Note: the PDK is modified. The flow below ran on ASAP7 with modified .lib files, in which the cells' delays, pin capacitances and power were randomly rescaled. The results are therefore not those of the original ASAP7. The other PDK files (.lef, .gds, wire RC) are unchanged.

==> config.mk <==
export PLATFORM = asap7
export DESIGN_NAME = multicycle_main_controller
export DESIGN_NICKNAME = d
export VERILOG_FILES = /design/src/rtl/multicycle_main_controller.sv
export SDC_FILE = /design/constraint.sdc
export NUM_CORES = 1
export LEC_CHECK = 0
export ABC_AREA = 1
export BUFFER_PORTS_ARGS = -buffer_cell BUFx2_ASAP7_75t_R
export CAP_MARGIN = 30
export CORE_MARGIN = 1.2
export CORE_UTILIZATION = 35
export CORNER = TC
export DETAILED_ROUTE_END_ITERATION = 8
export SLEW_MARGIN = 10
export SYNTH_ARGS = -nofsm -noshare
export SYNTH_HDL_FRONTEND = slang
export SYNTH_SLANG_ARGS = --single-unit
export TC_NLDM_LIB_FILES = /design/modified/asap7sc7p5t_AO_RVT_TT_nldm_211120.lib /design/modified/asap7sc7p5t_INVBUF_RVT_TT_nldm_220122.lib /design/modified/asap7sc7p5t_OA_RVT_TT_nldm_211120.lib /design/modified/asap7sc7p5t_SIMPLE_RVT_TT_nldm_211120.lib /design/modified/asap7sc7p5t_SEQ_RVT_TT_nldm_220123.lib
==> constraint.sdc <==
# times in ps, capacitances in fF
create_clock -name clk -period 615 [get_ports clk]
set_clock_uncertainty 15 [all_clocks]
set_input_delay 30.75 -clock clk [delete_from_list [all_inputs] [get_ports clk]]
set_output_delay 30.75 -clock clk [all_outputs]
set_load 1 [all_outputs]
==> src/rtl/multicycle_main_controller.sv <==
// Multicycle RISC-V main control FSM: Moore outputs per state, branch PCWrite from func3/flags.
// Optional MC_ILLEGAL_TRAP_EN: ILLEGAL state holds until reset instead of returning to FETCH.
module multicycle_main_controller (
  input  logic       clk,
  input  logic       rst_n,
  input  logic [6:0] op,
  input  logic [2:0] func3,
  input  logic       zero,
  input  logic       neg,
  output logic       PCWrite,
  output logic       IRWrite,
  output logic       MemWrite,
  output logic       RegWrite,
  output logic       AdrSrc,
  output logic [1:0] ALUSrcA,
  output logic [1:0] ALUSrcB,
  output logic [1:0] ResultSrc,
  output logic [1:0] ALUOp,
  output logic [2:0] ImmSrc,
  output logic       illegal
);

  localparam logic [6:0] OP_R    = 7'b0110011;
  localparam logic [6:0] OP_I    = 7'b0010011;
  localparam logic [6:0] OP_LW   = 7'b0000011;
  localparam logic [6:0] OP_SW   = 7'b0100011;
  localparam logic [6:0] OP_B    = 7'b1100011;
  localparam logic [6:0] OP_JAL  = 7'b1101111;
  localparam logic [6:0] OP_JALR = 7'b1100111;
  localparam logic [6:0] OP_LUI  = 7'b0110111;

  typedef enum logic [3:0] {
    FETCH, DECODE, MEMADR, MEMREAD, MEMWB, MEMWRITE, EXECR, EXECI,
    ALUWB, BRANCH, JAL, JALR, JALRPC, LUI, ILLEGAL
  } state_t;

  state_t state, state_nxt;
  logic   take;

  always_ff @(posedge clk or negedge rst_n) begin
    if (!rst_n) state <= FETCH;
    else        state <= state_nxt;
  end

  always_comb begin
    case (func3)
      3'b000:  take = zero;
      3'b001:  take = ~zero;
      3'b100:  take = neg;
      3'b101:  take = ~neg;
      default: take = 1'b0;
    endcase
  end

  always_comb begin
    state_nxt = state;
    PCWrite   = 1'b0;
    IRWrite   = 1'b0;
    MemWrite  = 1'b0;
    RegWrite  = 1'b0;
    AdrSrc    = 1'b0;
    ALUSrcA   = 2'b00;
    ALUSrcB   = 2'b00;
    ResultSrc = 2'b00;
    ALUOp     = 2'b00;
    ImmSrc    = 3'b000;
    illegal   = 1'b0;
    case (state)
      FETCH: begin
        IRWrite = 1'b1; PCWrite = 1'b1;
        ALUSrcB = 2'b10; ResultSrc = 2'b10;
        state_nxt = DECODE;
      end
      DECODE: begin
        ALUSrcA = 2'b01; ALUSrcB = 2'b01;
        case (op)
          OP_LW, OP_SW: state_nxt = MEMADR;
          OP_R:         state_nxt = EXECR;
          OP_I:         state_nxt = EXECI;
          OP_B:         state_nxt = BRANCH;
          OP_JAL:       state_nxt = JAL;
          OP_JALR:      state_nxt = JALR;
          OP_LUI:       state_nxt = LUI;
          default:      state_nxt = ILLEGAL;
        endcase
      end
      MEMADR: begin
        ALUSrcA = 2'b10; ALUSrcB = 2'b01;
        state_nxt = (op == OP_LW) ? MEMREAD : MEMWRITE;
      end
      MEMREAD: begin
        AdrSrc = 1'b1;
        state_nxt = MEMWB;
      end
      MEMWB: begin
        ResultSrc = 2'b01; RegWrite = 1'b1;
        state_nxt = FETCH;
      end
      MEMWRITE: begin
        AdrSrc = 1'b1; MemWrite = 1'b1;
        state_nxt = FETCH;
      end
      EXECR: begin
        ALUSrcA = 2'b10; ALUOp = 2'b10;
        state_nxt = ALUWB;
      end
      EXECI: begin
        ALUSrcA = 2'b10; ALUSrcB = 2'b01; ALUOp = 2'b11;
        state_nxt = ALUWB;
      end
      ALUWB: begin
        RegWrite = 1'b1;
        state_nxt = FETCH;
      end
      BRANCH: begin
        ALUSrcA = 2'b10; ALUOp = 2'b01;
        PCWrite = take;
        state_nxt = FETCH;
      end
      JAL, JALRPC: begin
        ALUSrcA = 2'b01; ALUSrcB = 2'b10; PCWrite = 1'b1;
        state_nxt = ALUWB;
      end
      JALR: begin
        ALUSrcA = 2'b10; ALUSrcB = 2'b01;
        state_nxt = JALRPC;
      end
      LUI: begin
        ResultSrc = 2'b11; RegWrite = 1'b1;
        state_nxt = FETCH;
      end
      default: begin
        illegal = 1'b1;
`ifdef MC_ILLEGAL_TRAP_EN
        state_nxt = ILLEGAL;
`else
        state_nxt = FETCH;
`endif
      end
    endcase

    case (op)
      OP_SW:   ImmSrc = 3'b001;
      OP_B:    ImmSrc = 3'b010;
      OP_JAL:  ImmSrc = 3'b011;
      OP_LUI:  ImmSrc = 3'b100;
      default: ImmSrc = 3'b000;
    endcase

    // Reset gates every output asynchronously, not just the state register,
    // since FETCH itself drives write enables.
    if (!rst_n) begin
      PCWrite   = 1'b0;
      IRWrite   = 1'b0;
      MemWrite  = 1'b0;
      RegWrite  = 1'b0;
      AdrSrc    = 1'b0;
      ALUSrcA   = 2'b00;
      ALUSrcB   = 2'b00;
      ResultSrc = 2'b00;
      ALUOp     = 2'b00;
      ImmSrc    = 3'b000;
      illegal   = 1'b0;
    end
  end

endmodule
==> asap7_excerpts/config.mk <==
# Some lines of asap7/config.mk
# A value set with ?= is a default, which the design's own settings replace.
export DONT_USE_CELLS          = *x1p*_ASAP7* *xp*_ASAP7*
export DONT_USE_CELLS          += SDF* ICG*
export PLACE_DENSITY ?= 0.60
export MIN_ROUTING_LAYER       ?= M2
export MIN_CLK_ROUTING_LAYER   ?= M4
export MAX_ROUTING_LAYER       ?= M7
==> asap7_excerpts/tech.lef <==
# Some lines of asap7/lef/asap7_tech_1x_201209.lef
LAYER M2
  TYPE ROUTING ;
  DIRECTION HORIZONTAL ;
  WIDTH 0.018 ;
  PITCH 0.045 0.036 ;
END M2
LAYER M3
  TYPE ROUTING ;
  DIRECTION VERTICAL ;
  PITCH 0.036 ;
  WIDTH 0.018 ;
END M3
LAYER M4
  TYPE ROUTING ;
  DIRECTION HORIZONTAL ;
  PITCH 0.048 ;
  WIDTH 0.024 ;
END M4
LAYER M5
  TYPE ROUTING ;
  DIRECTION VERTICAL ;
  PITCH 0.048 ;
  WIDTH 0.024 ;
END M5
LAYER M6
  TYPE ROUTING ;
  DIRECTION HORIZONTAL ;
  PITCH 0.064 ;
  WIDTH 0.032 ;
END M6
LAYER M7
  TYPE ROUTING ;
  DIRECTION VERTICAL ;
  PITCH 0.064 ;
  WIDTH 0.032 ;
  TYPE ROUTING ;
  DIRECTION VERTICAL ;
END M7
# Some lines of asap7/lef/asap7sc7p5t_28_R_1x_220121a.lef
SITE asap7sc7p5t
  CLASS CORE ;
  SIZE 0.054 BY 0.270 ;
END asap7sc7p5t
==> asap7_excerpts/setRC.tcl <==
# Some lines of asap7/setRC.tcl
# Resistance in kohm and capacitance in fF, per um of wire. Final timing uses extracted values instead.
set_layer_rc -layer M2 -resistance 4.62311E-02 -capacitance 1.84542E-01
set_layer_rc -layer M3 -resistance 3.63251E-02 -capacitance 1.53955E-01
set_layer_rc -layer M4 -resistance 2.03083E-02 -capacitance 1.89434E-01
set_layer_rc -layer M5 -resistance 1.93005E-02 -capacitance 1.71593E-01
set_layer_rc -layer M6 -resistance 1.18619E-02 -capacitance 1.76146E-01
set_layer_rc -layer M7 -resistance 1.25311E-02 -capacitance 1.47030E-01
set_wire_rc -signal -resistance 3.23151E-02 -capacitance 1.73323E-01
set_wire_rc -clock -resistance 5.13971E-02 -capacitance 1.44549E-01
==> asap7_excerpts/modified/cells.lib <==
/* Modified .lib (not the original ASAP7 values) */
/* An excerpt, not the whole library; the values are the modified ones that the flow read. Cells:
   for some kinds of gate, the type with the most instances after synthesis of run 1. Some cells of
   the worst setup path after layout of run 1 are included. Delay tables are given for some arcs of
   that path, cut to the rows and columns near its slews and loads. Further tables are examples,
   with their first few index points only. Units and nominal conditions, the same in each file, are
   given once. Everything else is left out. */
/* /design/modified/asap7sc7p5t_AO_RVT_TT_nldm_211120.lib (modified) */
library (asap7sc7p5t_AO_RVT_TT_nldm_211120) {
  delay_model : table_lookup;
  capacitive_load_unit (1,ff);
  leakage_power_unit : "1pW";
  time_unit : "1ps";
  voltage_unit : "1V";
  nom_voltage : 0.7;
  lu_table_template (delay_template_7x7_x1) {
    variable_1 : input_net_transition;
    variable_2 : total_output_net_capacitance;
  }
  cell (AO21x1_ASAP7_75t_R) {
    area : 0.08748;
    leakage_power () {
      value : 207.479;
    }
    pin (Y) {
      direction : output;
      function : "(A1 * A2) + (B)";
      timing () {
        related_pin : "A1";
        timing_sense : positive_unate;
        timing_type : combinational;
        cell_rise (delay_template_7x7_x1) {
          index_1 ("5, 10");
          index_2 ("0.72, 1.44");
          values ( \
            "19.3528, 23.1512", \
            "20.6387, 24.4353" \
          );
        }
      }
    }
    pin (A1) {
      direction : input;
      capacitance : 0.589387;
      rise_capacitance : 0.589387;
      fall_capacitance : 0.580328;
    }
    pin (A2) {
      direction : input;
      capacitance : 0.604221;
      rise_capacitance : 0.604221;
      fall_capacitance : 0.603787;
    }
    pin (B) {
      direction : input;
      capacitance : 0.604981;
      rise_capacitance : 0.598381;
      fall_capacitance : 0.604981;
    }
  }
}
/* /design/modified/asap7sc7p5t_INVBUF_RVT_TT_nldm_220122.lib (modified) */
library (asap7sc7p5t_INVBUF_RVT_TT_nldm_211120) {
  lu_table_template (delay_template_7x7_x1) {
    variable_1 : input_net_transition;
    variable_2 : total_output_net_capacitance;
  }
  cell (BUFx2_ASAP7_75t_R) {
    area : 0.0729;
    leakage_power () {
      value : 201.91;
    }
    pin (Y) {
      direction : output;
      function : "A";
      timing () {
        related_pin : "A";
        timing_sense : positive_unate;
        timing_type : combinational;
        cell_rise (delay_template_7x7_x1) {
          index_1 ("5, 10");
          index_2 ("1.44, 2.88, 5.76");
          values ( \
            "12.3402, 14.7562, 19.1099", \
            "13.6355, 16.0008, 20.4342" \
          );
        }
      }
    }
    pin (A) {
      direction : input;
      capacitance : 0.614421;
      rise_capacitance : 0.614421;
      fall_capacitance : 0.614364;
    }
  }
  cell (INVx1_ASAP7_75t_R) {
    area : 0.04374;
    leakage_power () {
      value : 120.223;
    }
    pin (Y) {
      direction : output;
      function : "!A";
    }
    pin (A) {
      direction : input;
      capacitance : 0.731515;
      rise_capacitance : 0.731515;
      fall_capacitance : 0.731183;
    }
  }
  cell (INVx5_ASAP7_75t_R) {
    area : 0.10206;
    pin (Y) {
      direction : output;
      function : "!A";
      timing () {
        related_pin : "A";
        timing_sense : negative_unate;
        timing_type : combinational;
        cell_rise (delay_template_7x7_x1) {
          index_1 ("40, 80");
          index_2 ("2.88, 5.76, 11.52");
          values ( \
            "15.8035, 20.9925, 28.8087", \
            "21.2341, 28.4916, 39.367" \
          );
        }
      }
    }
    pin (A) {
      direction : input;
      capacitance : 3.43084;
      rise_capacitance : 3.4302;
      fall_capacitance : 3.43084;
    }
  }
}
/* /design/modified/asap7sc7p5t_OA_RVT_TT_nldm_211120.lib (modified) */
library (asap7sc7p5t_OA_RVT_TT_nldm_211120) {
  lu_table_template (delay_template_7x7_x1) {
    variable_1 : input_net_transition;
    variable_2 : total_output_net_capacitance;
  }
  cell (OA21x2_ASAP7_75t_R) {
    area : 0.10206;
    leakage_power () {
      value : 229.39;
    }
    pin (Y) {
      direction : output;
      function : "(A1 * B) + (A2 * B)";
      timing () {
        related_pin : "A1";
        timing_sense : positive_unate;
        timing_type : combinational;
        cell_rise (delay_template_7x7_x1) {
          index_1 ("20, 40, 80");
          index_2 ("1.44, 2.88");
          values ( \
            "19.3896, 22.1042", \
            "23.5655, 26.3389", \
            "29.3188, 32.1668" \
          );
        }
      }
    }
    pin (A1) {
      direction : input;
      capacitance : 0.587965;
      rise_capacitance : 0.579974;
      fall_capacitance : 0.587965;
    }
    pin (A2) {
      direction : input;
      capacitance : 0.619984;
      rise_capacitance : 0.618959;
      fall_capacitance : 0.619984;
    }
    pin (B) {
      direction : input;
      capacitance : 0.607013;
      rise_capacitance : 0.607013;
      fall_capacitance : 0.599018;
    }
  }
}
/* /design/modified/asap7sc7p5t_SIMPLE_RVT_TT_nldm_211120.lib (modified) */
library (asap7sc7p5t_SIMPLE_RVT_TT_nldm_211120) {
  lu_table_template (delay_template_7x7_x1) {
    variable_1 : input_net_transition;
    variable_2 : total_output_net_capacitance;
  }
  power_lut_template (power_template_7x7_x1) {
    variable_1 : input_transition_time;
    variable_2 : total_output_net_capacitance;
  }
  cell (AND2x2_ASAP7_75t_R) {
    area : 0.08748;
    leakage_power () {
      value : 357.989;
    }
    pin (Y) {
      direction : output;
      function : "(A * B)";
      timing () {
        related_pin : "A";
        timing_sense : positive_unate;
        timing_type : combinational;
        cell_rise (delay_template_7x7_x1) {
          index_1 ("5, 10");
          index_2 ("1.44, 2.88, 5.76");
          values ( \
            "20.6027, 24.4018, 31.0024", \
            "21.8869, 25.6746, 32.3006" \
          );
        }
      }
    }
    pin (A) {
      direction : input;
      capacitance : 0.546158;
      rise_capacitance : 0.546158;
      fall_capacitance : 0.531216;
    }
    pin (B) {
      direction : input;
      capacitance : 0.594744;
      rise_capacitance : 0.594408;
      fall_capacitance : 0.594744;
    }
  }
  cell (NAND2x1_ASAP7_75t_R) {
    area : 0.08748;
    leakage_power () {
      value : 140.503;
    }
    pin (Y) {
      direction : output;
      function : "(!A) + (!B)";
      timing () {
        related_pin : "B";
        timing_sense : negative_unate;
        timing_type : combinational;
        cell_rise (delay_template_7x7_x1) {
          index_1 ("5, 10, 20");
          index_2 ("0.72, 1.44, 2.88");
          values ( \
            "10.187, 13.8939, 20.9864", \
            "12.296, 15.934, 23.0412", \
            "16.1032, 20.3037, 27.4083" \
          );
        }
      }
    }
    pin (A) {
      direction : input;
      capacitance : 1.0694;
      rise_capacitance : 1.0694;
      fall_capacitance : 1.03029;
    }
    pin (B) {
      direction : input;
      capacitance : 1.06956;
      rise_capacitance : 1.06795;
      fall_capacitance : 1.06956;
    }
  }
  cell (NAND2x2_ASAP7_75t_R) {
    area : 0.1458;
    pin (Y) {
      direction : output;
      function : "(!A) + (!B)";
      timing () {
        related_pin : "B";
        timing_sense : negative_unate;
        timing_type : combinational;
        cell_fall (delay_template_7x7_x1) {
          index_1 ("10, 20, 40");
          index_2 ("5.76, 11.52");
          values ( \
            "17.7653, 27.7821", \
            "21.6363, 31.5575", \
            "28.239, 39.8425" \
          );
        }
      }
    }
    pin (A) {
      direction : input;
      capacitance : 2.07581;
      rise_capacitance : 2.07581;
      fall_capacitance : 1.99534;
    }
    pin (B) {
      direction : input;
      capacitance : 2.20268;
      rise_capacitance : 2.20119;
      fall_capacitance : 2.20268;
    }
  }
  cell (NOR2x1_ASAP7_75t_R) {
    area : 0.08748;
    leakage_power () {
      value : 168.229;
    }
    pin (Y) {
      direction : output;
      function : "(!A * !B)";
      timing () {
        related_pin : "A";
        timing_sense : negative_unate;
        timing_type : combinational;
        cell_rise (delay_template_7x7_x1) {
          index_1 ("5, 10");
          index_2 ("0.72, 1.44, 2.88");
          values ( \
            "7.21701, 9.39869, 13.6966", \
            "8.38622, 10.5851, 14.9054" \
          );
        }
      }
      internal_power () {
        related_pin : "B";
        rise_power (power_template_7x7_x1) {
          index_1 ("5, 10");
          index_2 ("0.72, 1.44, 2.88");
          values ( \
            "0.260012, 0.265108, 0.26877", \
            "0.251769, 0.25961, 0.261785" \
          );
        }
      }
    }
    pin (A) {
      direction : input;
      capacitance : 0.971319;
      rise_capacitance : 0.934831;
      fall_capacitance : 0.971319;
    }
    pin (B) {
      direction : input;
      capacitance : 0.986665;
      rise_capacitance : 0.986665;
      fall_capacitance : 0.984269;
    }
  }
  cell (OR3x1_ASAP7_75t_R) {
    area : 0.08748;
    leakage_power () {
      value : 238.075;
    }
    pin (Y) {
      direction : output;
      function : "(A) + (B) + (C)";
      timing () {
        related_pin : "A";
        timing_sense : positive_unate;
        timing_type : combinational;
        cell_fall (delay_template_7x7_x1) {
          index_1 ("20, 40");
          index_2 ("1.44, 2.88");
          values ( \
            "22.2727, 26.235", \
            "25.9935, 29.9985" \
          );
        }
      }
      internal_power () {
        related_pin : "C";
        rise_power (power_template_7x7_x1) {
          index_1 ("5, 10");
          index_2 ("0.72, 1.44, 2.88");
          values ( \
            "0.123646, 0.128819, 0.133283", \
            "0.119087, 0.124164, 0.129437" \
          );
        }
      }
    }
    pin (A) {
      direction : input;
      capacitance : 0.526443;
      rise_capacitance : 0.526443;
      fall_capacitance : 0.524577;
    }
    pin (B) {
      direction : input;
      capacitance : 0.492225;
      rise_capacitance : 0.482151;
      fall_capacitance : 0.492225;
    }
    pin (C) {
      direction : input;
      capacitance : 0.49248;
      rise_capacitance : 0.481466;
      fall_capacitance : 0.49248;
    }
  }
  cell (TIEHIx1_ASAP7_75t_R) {
    area : 0.04374;
    leakage_power () {
      value : 1.92903;
    }
    pin (H) {
      direction : output;
      function : "1";
    }
  }
  cell (XOR2x2_ASAP7_75t_R) {
    area : 0.16038;
    leakage_power () {
      value : 277.582;
    }
    pin (Y) {
      direction : output;
      function : "(A * !B) + (!A * B)";
      timing () {
        related_pin : "A";
        timing_sense : positive_unate;
        timing_type : combinational;
        when : "!B";
        cell_rise (delay_template_7x7_x1) {
          index_1 ("5, 10, 20");
          index_2 ("1.44, 2.88");
          values ( \
            "24.1892, 28.2916", \
            "25.4559, 29.5555", \
            "27.8047, 31.8852" \
          );
        }
      }
    }
    pin (A) {
      direction : input;
      capacitance : 1.13263;
      rise_capacitance : 1.03215;
      fall_capacitance : 1.13263;
    }
    pin (B) {
      direction : input;
      capacitance : 1.1956;
      rise_capacitance : 1.1956;
      fall_capacitance : 1.18613;
    }
  }
}
/* /design/modified/asap7sc7p5t_SEQ_RVT_TT_nldm_220123.lib (modified) */
library (asap7sc7p5t_SEQ_RVT_TT_nldm_220123) {
  lu_table_template (delay_template_7x7) {
    variable_1 : input_net_transition;
    variable_2 : total_output_net_capacitance;
  }
  power_lut_template (passive_power_template_7x1) {
    variable_1 : input_transition_time;
  }
  cell (DFFASRHQNx1_ASAP7_75t_R) {
    area : 0.37908;
    leakage_power () {
      value : 378.007;
    }
    pin (QN) {
      direction : output;
      function : "IQN";
      timing () {
        related_pin : "CLK";
        timing_sense : non_unate;
        timing_type : rising_edge;
        cell_fall (delay_template_7x7) {
          index_1 ("5, 10");
          index_2 ("5.76, 11.52, 23.04");
          values ( \
            "70.9679, 89.9888, 124.113", \
            "72.4896, 91.5147, 125.635" \
          );
        }
      }
    }
    pin (CLK) {
      direction : input;
      capacitance : 0.495302;
      rise_capacitance : 0.495302;
      fall_capacitance : 0.493373;
      internal_power () {
        when : "(!D * !RESETN * !SETN * !QN)";
        rise_power (passive_power_template_7x1) {
          index_1 ("5, 10");
          values ( \
            "0.283035, 0.279954" \
          );
        }
      }
    }
    pin (D) {
      direction : input;
      capacitance : 0.600997;
      rise_capacitance : 0.600997;
      fall_capacitance : 0.597868;
    }
    pin (RESETN) {
      direction : input;
      capacitance : 0.791575;
      rise_capacitance : 0.791575;
      fall_capacitance : 0.788937;
    }
    pin (SETN) {
      direction : input;
      capacitance : 1.15501;
      rise_capacitance : 1.15265;
      fall_capacitance : 1.15501;
    }
    ff (IQN,IQNN) {
      clear : "!SETN";
      clocked_on : "CLK";
      next_state : "!D";
      preset : "!RESETN";
    }
  }
}
Results with the modified .lib:
# == Use of the excerpt's cells after synthesis of run 1 ==
# synth_cells_by_type
lib_cell,n,total_area_um2
NOR2x1,18,1.575
OR3x1,11,0.962
OA21x2,9,0.919
NAND2x1,9,0.787
NAND2x2,5,0.729
INVx1,5,0.219
DFFASRHQNx1,4,1.516
AND2x2,3,0.262
AO21x1,2,0.175
XOR2x2,1,0.160
INVx5,1,0.102
BUFx2,1,0.073
TIEHIx1,1,0.044
types not in the excerpt (12),34,3.966
all cells,104,11.489

# == Cell delays on the worst setup path of the routed design of run 1 ==
# Extracted parasitics: loads include the wires, and delays are computed at the effective capacitance, not at the whole load.
# layout_launch
path_kind,register to output
launch_clk_at_ps,24.3
# layout_path_arcs
lib_cell,pins,edges,input_wire_delay_ps,in_slew_ps,load_cap_fF,arc_delay_ps,t_out_ps
DFFASRHQNx1,CLK -> QN,rise -> fall,0.0,6.9,7.87,78.3,102.6
INVx5,A -> Y,fall -> rise,0.5,64.1,5.40,24.4,127.5
NAND2x2,B -> Y,rise -> fall,0.6,29.1,6.07,25.0,153.2
OR3x1,A -> Y,fall -> fall,0.5,37.2,2.33,27.9,181.6
NAND2x1,B -> Y,fall -> rise,0.1,16.2,1.26,17.6,199.4
OA21x2,A1 -> Y,rise -> rise,0.1,22.2,0.77,18.6,218.0
BUFx2,A -> Y,rise -> rise,0.1,7.5,1.15,12.5,230.6
# layout_capture
arrival_time_ps,230.7
t_required_ps,569.2
path_slack_ps,338.6

Results with the modified .lib:
==> results of run 1 <==
[timing repair]
action / in CTS / in global routing
hold buffers: 1 / 0
endpoints found under the hold margin: 4 / 0
setup buffers: 0 / 0
[layer usage]
metal,vias up,global-route usage (%),part of all wire (%)
M1,412,-,-
M2,507,8.80,36
M3,55,9.78,51
M4,16,0.800,6.4
M5,0,2.27,6.0
M6,0,0,0
M7,-,0,0
[worst register-to-register path: cells and delay by family, from the launching register on]
| family | cells | stage delay (ps) |
|---|---|---|
| buffers and inverters | 1 | 25 |
| flip-flops | 1 | 78 |
| AND/OR/NAND/NOR | 4 | 81 |
[layout make-up]
cell class	instances	area (um^2)
fill	182	15.4
clock buffer	3	0.219
multi-input combinational	85	9.05
tap	40	1.17
timing repair buffer	31	2.26
inverter	13	0.802
tie	4	0.175
sequential	4	1.52
[stage by stage]
step | total power [mW] | area (um^2) | instances
after floorplan | 0.0901 | 11.6 | 107
after global placement | 0.110 | 14.9 | 176
after detailed placement | 0.110 | 14.9 | 176
after CTS | 0.121 | 15.2 | 180
after global routing | 0.126 | 15.2 | 180
final | 0.120 | 15.2 | 180
[synthesized netlist by cell type]
| cell | n |
|---|---|
| AO21x1 | 2 |
| OR2x2 | 4 |
| INVx1 | 5 |
| INVx5 | 1 |
| INVx4 | 1 |
| OA21x2 | 9 |
| INVx2 | 3 |
| NAND2x1 | 9 |
| BUFx2 | 1 |
| OAI22x1 | 3 |
| AND3x1 | 1 |
| OA22x2 | 1 |
| AND2x2 | 3 |
| OR3x1 | 11 |
| NOR3x1 | 7 |
| XOR2x2 | 1 |
| INVx3 | 3 |
| OAI21x1 | 6 |
| DFFASRHQNx1 | 4 |
| OR3x2 | 1 |
| NAND2x2 | 5 |
| NOR2x1 | 18 |
| AND4x1 | 1 |
| TIEHIx1 | 1 |
| NOR2x2 | 3 |
[power by group through the flow]
stage / logic, mW / registers, mW / clock network (mW)
final: 0.0865 / 0.0231 / 0.0103
after global routing: 0.0913 / 0.0234 / 0.0108
after CTS: 0.0876 / 0.0232 / 0.0104
after detailed placement: 0.0872 / 0.0233 / 0
after global placement: 0.0870 / 0.0231 / 0
after floorplan: 0.0677 / 0.0224 / 0
[cell families (layout without fill, tap and decap cells)]
logic type	Yosys count	count (layout)	synth area share, %
simple gates	63	63	56.7
other cells	1	4	0.381
flops	4	4	13.2
buf+inv	14	47	7.61
compound gates	21	21	20.7
xor+xnor	1	1	1.40
[worst paths after layout]
path | to
min in group clk | state[0]
worst min-delay path | state[2]
worst max-delay path | ALUSrcB[0]
max in group asynchronous | state[0]
worst min register to register | state[1]
worst max register to register | state[3]
==> results.py, run 1 <==
metrics = {
    "global_routing": {
        "grt_usage_pct": 4.49,
        "grt_remaining_overflow": 0,
        "grt_pass1_vias": 984,
        "grt_pass1_wl_um": 402,
        "grt_max_degree": 16,
    },
    "worst_setup_path": {
        "cp_max_fo": 6,
        "r2r_slack_ps": 400,
        "reg2reg_depth": 5,
        "r2r_start": "state[3]",
        "worstPathRequired_ps": 569,
        "crit_buf_inv": 2,
        "cp-end-kind": "output port",
        "start_kind": "flop",
        "worstPathArrival_ps": 231,
        "cp_top_family": "flip-flops",
        "slowest_delay_ps": 78,
        "path_depth": 6,
        "path_cells": "INVx5, NAND2x2, OR3x1, NAND2x1, OA21x2, BUFx2",
        "slowest_stage": "DFFASRHQNx1",
        "setup.worst_path.start": "state[3]",
        "path_class": "flop to output port",
    },
    "floorplan": {
        "rows": 20,
        "pin_count": 31,
        "die_w_um": 8.13,
        "core_um2": 30.6,
        "die_y_um": 8.13,
        "start_util_pct": 37.5,
        "dieArea_um2": 66.1,
    },
    "clocking": {
        "clockBufferDepth": 2,
        "worstSkewPairLatency_ps": 24,
        "cts-root-buf": "BUFx2",
        "cts_buffers": 3,
        "clk_pin_slew_ps": 7,
        "cts.sinks": 4,
        "tritoncts": "done",
        "htree_levels": 1,
        "cts_resized": 0,
    },
    "sta": {
        "maxSlewHeadroom_pct": 76.6,
        "holdWs_ps": 2.90,
        "slew_violations": 0,
        "worstMarginPinSlew_ps": 74.9,
        "fin_ws_ps": 339,
        "finalSetupViolations": 0,
        "rsz0062_at_grt": "false",
        "hold_violations": 0,
        "post-route-period-util_pct": 44.9,
        "fmax_ghz": 3.62,
        "post-route-min-period_ps": 276,
        "finalSetupTns_ps": 0,
    },
    "route": {
        "vias": 990,
        "vias_per_cell": 5.50,
        "routed_wl_um": 234,
        "routedWlPerCell_um": 1.30,
        "drc_errors": 0,
        "wirelength_m2_um": 84,
        "detail-route-antenna-nets": 0,
        "drt-pass1-iter-count": 2,
        "dr_wl_m4_um": 15,
        "drt_iter0_drc": 5,
        "wl_m3_um": 119,
    },
    "layout": {
        "drive_above_1_share_pct": 49.3,
        "largest_registers": "state x4",
        "final_cell_mix": "BUFx2, NOR2x1, OR3x1",
        "syn_to_final_growth_pct": 32.2,
        "largest_reg_flops": 4,
        "layout_commonest_cell": "BUFx2",
        "antennaDiodeCount": 0,
        "top_register": "state",
        "nets": 156,
        "final_util_pct": 49.6,
    },
    "logic_synthesis": {
        "synth_cell_types": 25,
        "synth_top_area_cell": "NOR2x1",
        "yosysWarnings": 1,
        "syn_area_um2": 11.5,
        "synth_top_area_share_pct": 13.7,
        "ys_ff_latch": 4,
        "synthCells": 104,
        "synth-seq-area-share_pct": 13.2,
        "syn_avg_cell_area_um2": 0.110,
        "synth_area_leaders": "NOR2x1, DFFASRHQNx1, NOR3x1, OR3x1, OA21x2",
    },
    "power_and_ir_drop": {
        "ir_drop_uv": 3070,
        "pwr-share-seq_pct": 19.3,
        "p_switching_mw": 0.0572,
        "clockPowerShare_pct": 8.6,
        "switching_share_pct": 47.7,
        "p_int_mw": 0.0626,
        "leakage_nw": 21.6,
        "combPwrFrac_pct": 72.1,
        "p_per_area_nw_per_um2": 7890,
    },
    "place": {
        "post-place-ws_ps": 365,
        "place.gp.congestion": 0.449,
        "numPortBuffers": 30,
        "dp_hpwl_um": 210,
    },
    "status": {
        "status": "finished clean",
    },
    "job": {
        "drv_cap": 0,
    },
    "min_path": {
        "holdCritPathClass": "input port to asynchronous set/reset pin",
    },
}
(Power assumes the default switching activity.)
==> run 2, diff against run 1 <==
--- a/config.mk
+++ b/config.mk
@@ -5,7 +5,7 @@
 export SDC_FILE = /design/constraint.sdc
 export NUM_CORES = 1
 export LEC_CHECK = 0
-export ABC_AREA = 1
+export ABC_AREA = 0
 export BUFFER_PORTS_ARGS = -buffer_cell BUFx2_ASAP7_75t_R
 export CAP_MARGIN = 30
 export CORE_MARGIN = 1.2
==> constraint.sdc (replaced) <==
# times in ps, capacitances in fF
create_clock -name clk -period 250 [get_ports clk]
set_clock_uncertainty 15 [all_clocks]
set_input_delay 12.5 -clock clk [delete_from_list [all_inputs] [get_ports clk]]
set_output_delay 12.5 -clock clk [all_outputs]
set_load 1 [all_outputs]
Results with the modified .lib:
==> run 2 against run 1 <==
Net effect:
- sequential share of layout area rose by 0.67 points
- clock power rose by 150%
- core utilization rose by 6.9 points
- design area fell by 6.3%
- synthesized cell count fell by 9.6%
- global-route usage rose by 1.1 points
- register-to-register slack got worse by 350 ps
- combinational power rose to 3.3 times the previous value
- critical path depth did not move
- critical path type unchanged
- critical endpoint is now ALUSrcA[0]
==> results.py, run 2 <==
metrics = {
    "place": {
        "numPortBuffers": 30,
        "dp_hpwl_um": 202,
        "place.gp.congestion": 0.516,
        "dp.cells": 163,
    },
    "logic_synthesis": {
        "synth-seq-area-share_pct": 15.6,
        "synth_top_area_share_pct": 15.6,
        "yosysWarnings": 1,
        "syn_avg_cell_area_um2": 0.103,
        "syn_area_um2": 9.71,
        "ys_ff_latch": 4,
        "synthCells": 94,
        "synth_cell_types": 28,
        "synth_top_flop_cell": "DFFASRHQNx1",
        "synth_top_area_cell": "DFFASRHQNx1",
        "yosysMostFrequentCell": "AND3x1",
        "async_reset_ff_share_pct": 100,
        "synth_area_leaders": "DFFASRHQNx1, AND3x1, AO21x1, AND2x2, AND4x1",
        "synth_common_cells": "AND3x1, INVx1, AO21x1",
    },
    "floorplan": {
        "die_y_um": 7.67,
        "core_um2": 25.2,
        "pin_count": 31,
        "rows": 18,
        "die_w_um": 7.67,
        "start_util_pct": 38.5,
        "dieArea_um2": 58.8,
    },
    "global_routing": {
        "grt_max_degree": 19,
        "grt_pass1_vias": 1003,
        "grt_pass1_wl_um": 435,
        "grt_usage_pct": 5.54,
        "grt_remaining_overflow": 0,
    },
    "layout": {
        "antennaDiodeCount": 0,
        "largest_registers": "state x4",
        "largest_reg_flops": 4,
        "nets": 154,
        "fin_cells": 174,
        "drive_above_1_share_pct": 53.6,
        "top_register": "state",
        "final_util_pct": 56.5,
        "final_cell_mix": "BUFx2, AND3x1, INVx1",
        "layout_commonest_cell": "BUFx2",
        "syn_to_final_growth_pct": 46.6,
        "n_fill_cell": 158,
    },
    "clocking": {
        "worstSkewPairLatency_ps": 24,
        "cts.sinks": 4,
        "htree_levels": 1,
        "clk_pin_slew_ps": 7,
        "clockBufferDepth": 2,
        "cts-root-buf": "BUFx2",
        "cts_buffers": 3,
        "tritoncts": "done",
    },
    "sta": {
        "fmax_ghz": 4.05,
        "post-route-period-util_pct": 98.8,
        "slew_violations": 0,
        "rsz0062_at_grt": "true",
        "finalSetupViolations": 0,
        "hold_violations": 0,
        "holdWs_ps": 7.94,
        "maxSlewHeadroom_pct": 85.4,
        "worstMarginPinSlew_ps": 46.9,
        "post-route-min-period_ps": 247,
    },
    "job": {
        "drv_cap": 0,
    },
    "min_path": {
        "holdCritPathClass": "input port to asynchronous set/reset pin",
    },
    "worst_setup_path": {
        "worstPathRequired_ps": 223,
        "reg2reg_depth": 5,
        "r2r_slack_ps": 48,
        "path_class": "flop to output port",
        "cp-end-kind": "output port",
        "worstPathArrival_ps": 220,
        "start_kind": "flop",
        "reg2reg_to": "state[1]",
        "cp_max_fo": 13,
        "r2r_start": "state[0]",
    },
    "route": {
        "drt-pass1-iter-count": 2,
        "drt_iter0_drc": 21,
        "vias": 1020,
        "drc_errors": 0,
        "detail-route-antenna-nets": 0,
        "routed_wl_um": 257,
        "vias_per_cell": 5.86,
        "routedWlPerCell_um": 1.48,
    },
    "power_and_ir_drop": {
        "pwr-share-seq_pct": 10.6,
        "p_per_area_nw_per_um2": 24600,
        "ir_drop_uv": 12600,
        "clockPowerShare_pct": 7.2,
        "leakage_nw": 21.9,
        "combPwrFrac_pct": 82.2,
        "p_int_mw": 0.224,
        "switching_share_pct": 35.8,
        "p_switching_mw": 0.125,
    },
    "status": {
        "status": "finished clean",
    },
}
==> run 2: cells by family after synthesis <==
family          count (synthesis)  share of synthesized area, %
buf+inv                        20                          11.6
compound gates                 22                          23.9
other cells                     1                         0.450
flops                           4                          15.6
simple gates                   42                          40.2
xor+xnor                        5                          8.26
==> run 2: layout make-up <==
cell class              count  area, um^2  area share, %
multi-input cells          69        7.03           49.4
inverters                  14       0.685           4.82
clock buffers               3       0.219           1.54
repair buffers             44        3.56           25.0
tie cells                   4       0.175           1.23
well taps                  36        1.05           7.38
flip-flops and latches      4        1.52           10.7
==> run 2: power groups by stage <==
stage | registers, mW | clock network, mW | logic, mW
after floorplan | 0.0478 | 0 | 0.178
after global placement | 0.0406 | 0 | 0.249
after detailed placement | 0.0407 | 0 | 0.248
after CTS | 0.0369 | 0.0257 | 0.276
after global routing | 0.0375 | 0.0269 | 0.300
final | 0.0369 | 0.0253 | 0.287
==> run 2: timing repair <==
action | in CTS | in global routing
hold endpoints to repair | 4 | 0
endpoints found under the setup margin | 2 | 2
gates resized for setup | 0 | 1
setup buffers | 4 | 2
pin swaps | 0 | 1
hold buffers | 2 | 0
==> run 2: worst max-delay path by stage <==
stage,startpoint,endpoint
2_1_floorplan,state[0],ALUSrcA[0]
3_3_place_gp,state[0],ALUSrcA[0]
3_5_place_dp,state[0],ALUSrcA[0]
4_1_cts,state[3],ALUSrcB[0]
5_1_grt,state[0],ALUSrcA[0]
6_report,state[2],ALUSrcA[0]
==> run 2: through the flow <==
| stage | area, um^2 | setup TNS [ps] | power (mW) | setup slack [ps] |
|---|---|---|---|---|
| after floorplan | 9.84 | 0 | 0.226 | 15.2 |
| after global placement | 13.2 | 0 | 0.289 | 9.55 |
| after detailed placement | 13.2 | 0 | 0.289 | 8.41 |
| after CTS | 14.0 | 0 | 0.338 | 2.26 |
| after global routing | 14.2 | -5.36 | 0.364 | -3.42 |
| final | 14.2 | 0 | 0.349 | 2.92 |
==> run 2: critical path: stages, from the launching register on <==
cell,delay [ps]
DFFASRHQNx1,47
BUFx3,24
AND3x2,28
AO21x1,25
AO32x1,34
AND2x2,21
BUFx2,14
==> run 2: per-layer routing <==
layer	routed length, um	global-route usage (%)	vias to the layer above
M1	-	-	420
M2	91	11.0	530
M3	125	11.5	60
M4	29	2.75	10
M5	11	1.59	0
M6	0	0	0
M7	0	0	-
==> run 3, diff against run 2 <==
--- a/config.mk
+++ b/config.mk
@@ -11,6 +11,7 @@
 export CORE_MARGIN = 1.2
 export CORE_UTILIZATION = 35
 export CORNER = TC
+export CTS_BUF_LIST = BUFx4_ASAP7_75t_R BUFx8_ASAP7_75t_R
 export DETAILED_ROUTE_END_ITERATION = 8
 export SLEW_MARGIN = 10
 export SYNTH_ARGS = -nofsm -noshare
Results with the modified .lib:
==> run 3 against run 2 <==
Net effect:
- the flow now finishes with violations (negative setup slack)
- core utilization increased by 2.8 points
- setup slack got worse by 8.5 ps
- sequential share of layout area decreased by 0.51 points
- register-to-register slack got worse by 13 ps
- combinational power increased by 10%
- cell count increased by 2.9%
- clock power increased by 53%
- worst hold slack got worse by 7.2 ps
- wire length increased by 4.3%
- highest routed layer unchanged
==> results.py, run 3 (synthesis results as in run 2) <==
metrics = {
    "status": {
        "status": "finished, violations left",
        "violations": "negative setup slack",
    },
    "clocking": {
        "clk_pin_slew_ps": 7,
        "worstSkewPairLatency_ps": 31,
        "cts-root-buf": "BUFx4",
        "tritoncts": "done",
        "cts.sinks": 4,
        "clockBufferDepth": 2,
        "htree_levels": 1,
        "cts_buffers": 3,
    },
    "power_and_ir_drop": {
        "p_int_mw": 0.260,
        "p_switching_mw": 0.133,
        "switching_share_pct": 33.9,
        "p_per_area_nw_per_um2": 26300,
        "combPwrFrac_pct": 80.6,
        "pwr-share-seq_pct": 9.5,
        "clockPowerShare_pct": 9.9,
        "power_mw": 0.393,
        "leakage_nw": 23.6,
        "ir_drop_uv": 12600,
    },
    "global_routing": {
        "grt_pass1_wl_um": 446,
        "grt_pass1_vias": 1022,
        "grt_max_degree": 19,
        "grt_usage_pct": 5.71,
        "grt_remaining_overflow": 0,
    },
    "route": {
        "drc_errors": 0,
        "vias": 1047,
        "drt-pass1-iter-count": 4,
        "routed_wl_um": 268,
        "routedWlPerCell_um": 1.50,
        "drt_iter0_drc": 17,
        "detail-route-antenna-nets": 0,
        "vias_per_cell": 5.85,
    },
    "sta": {
        "holdWs_ps": 0.760,
        "post-route-period-util_pct": 102,
        "maxSlewHeadroom_pct": 85.3,
        "rsz0062_at_grt": "true",
        "worstMarginPinSlew_ps": 46.9,
        "hold_violations": 0,
        "fin_ws_ps": -5.61,
        "post-route-min-period_ps": 256,
        "slew_violations": 0,
        "fmax_ghz": 3.91,
        "finalSetupViolations": 2,
    },
    "worst_setup_path": {
        "cp_max_fo": 3,
        "cp-endpoint": "ALUSrcA[0]",
        "setup.worst_path.start": "state[0]",
        "slowest_stage": "DFFASRHQNx1",
        "cp-end-kind": "output port",
        "r2r_start": "state[3]",
        "reg2reg_to": "state[1]",
        "reg2reg_depth": 6,
        "path_cells": "BUFx3, INVx4, AND3x4, AO21x1, AO32x1, AND2x2, BUFx3",
        "slowest_delay_ps": 52,
        "crit_top_cell": "BUFx3",
        "start_kind": "flop",
        "worstPathArrival_ps": 228,
        "worstPathRequired_ps": 223,
        "path_class": "flop to output port",
        "r2r_slack_ps": 35,
    },
    "floorplan": {
        "die_y_um": 7.67,
        "start_util_pct": 38.5,
        "die_w_um": 7.67,
        "pin_count": 31,
        "core_um2": 25.2,
        "dieArea_um2": 58.8,
        "rows": 18,
    },
    "layout": {
        "final_cell_mix": "BUFx2, BUFx3, AND3x1",
        "layout_commonest_cell": "BUFx2",
        "largest_reg_flops": 4,
        "drive_above_1_share_pct": 55.9,
        "top_register": "state",
        "n_fill_cell": 163,
        "antennaDiodeCount": 0,
        "largest_registers": "state x4",
        "nets": 159,
        "final_util_pct": 59.3,
        "syn_to_final_growth_pct": 53.9,
    },
    "min_path": {
        "holdCritPathClass": "input port to asynchronous set/reset pin",
    },
    "place": {
        "numPortBuffers": 30,
        "dp_hpwl_um": 202,
        "post-place-ws_ps": 8.41,
        "place.gp.congestion": 0.516,
    },
    "job": {
        "drv_cap": 0,
    },
}
-- run 3: cell count changes in the layout (fill, tap and decap cells not counted) --
cell	before	now
BUFx2	35	30
BUFx4	0	3
AND3x2	2	1
NAND2x2	0	1
NAND2x1	3	2
BUFx3	9	16
AND3x4	0	1
-- run 3: worst max-delay path, delay by kind of cell (launching register included) --
kind | cells | cell delay (ps)
buf+inv | 3 | 38
simple gates | 2 | 47
flops | 1 | 52
compound gates | 2 | 59
-- run 3: power groups by stage --
| stage | clock network [mW] | logic (mW) | registers (mW) |
|---|---|---|---|
| after detailed placement | 0 | 0.248 | 0.0407 |
| after CTS | 0.0391 | 0.295 | 0.0369 |
| after global routing | 0.0403 | 0.329 | 0.0381 |
| final | 0.0387 | 0.317 | 0.0375 |
| after global placement | 0 | 0.249 | 0.0406 |
| after floorplan | 0 | 0.178 | 0.0478 |
-- run 3: how the worst min path moves through the flow --
stage               start        to
global placement    rst_n  state[3]
finish              rst_n  state[3]
floorplan           rst_n  state[0]
CTS                 rst_n  state[3]
global route        rst_n  state[3]
detailed placement  rst_n  state[3]
-- run 3: cell type report --
| cell class | instances | area [um^2] | share of cell area [%] |
|---|---|---|---|
| well taps | 36 | 1.05 | 7.02 |
| flip-flops and latches | 4 | 1.52 | 10.1 |
| clock buffers | 3 | 0.306 | 2.05 |
| multi-input cells | 69 | 7.19 | 48.1 |
| tie cells | 4 | 0.175 | 1.17 |
| inverters | 14 | 0.685 | 4.59 |
| repair buffers | 49 | 4.02 | 26.9 |
-- run 3: stage by stage --
stage	area, um^2	std cells	setup TNS [ps]
3_5_place_dp	13.2	163	0
6_report	14.9	179	-7.64
2_1_floorplan	9.84	97	0
4_1_cts	14.4	176	-1.87
5_1_grt	14.9	179	-20.3
3_3_place_gp	13.2	163	0
-- run 3: repair_timing --
action	4_1_cts	5_1_grt
gates cloned	0	0
resized for setup	1	6
setup buffers	8	3
hold buffers	2	0
endpoints found under the setup margin	3	4
endpoints found under the hold margin	4	0
pin swaps	1	4
-- run 3: per-layer routing --
| metal | global-route usage (%) | routed length, um |
|---|---|---|
| M4 | 2.89 | 32 |
| M3 | 12.3 | 134 |
| M2 | 10.8 | 90 |
| M5 | 1.59 | 11 |
| M6 | 0 | 0 |
| M7 | 0 | 0 |
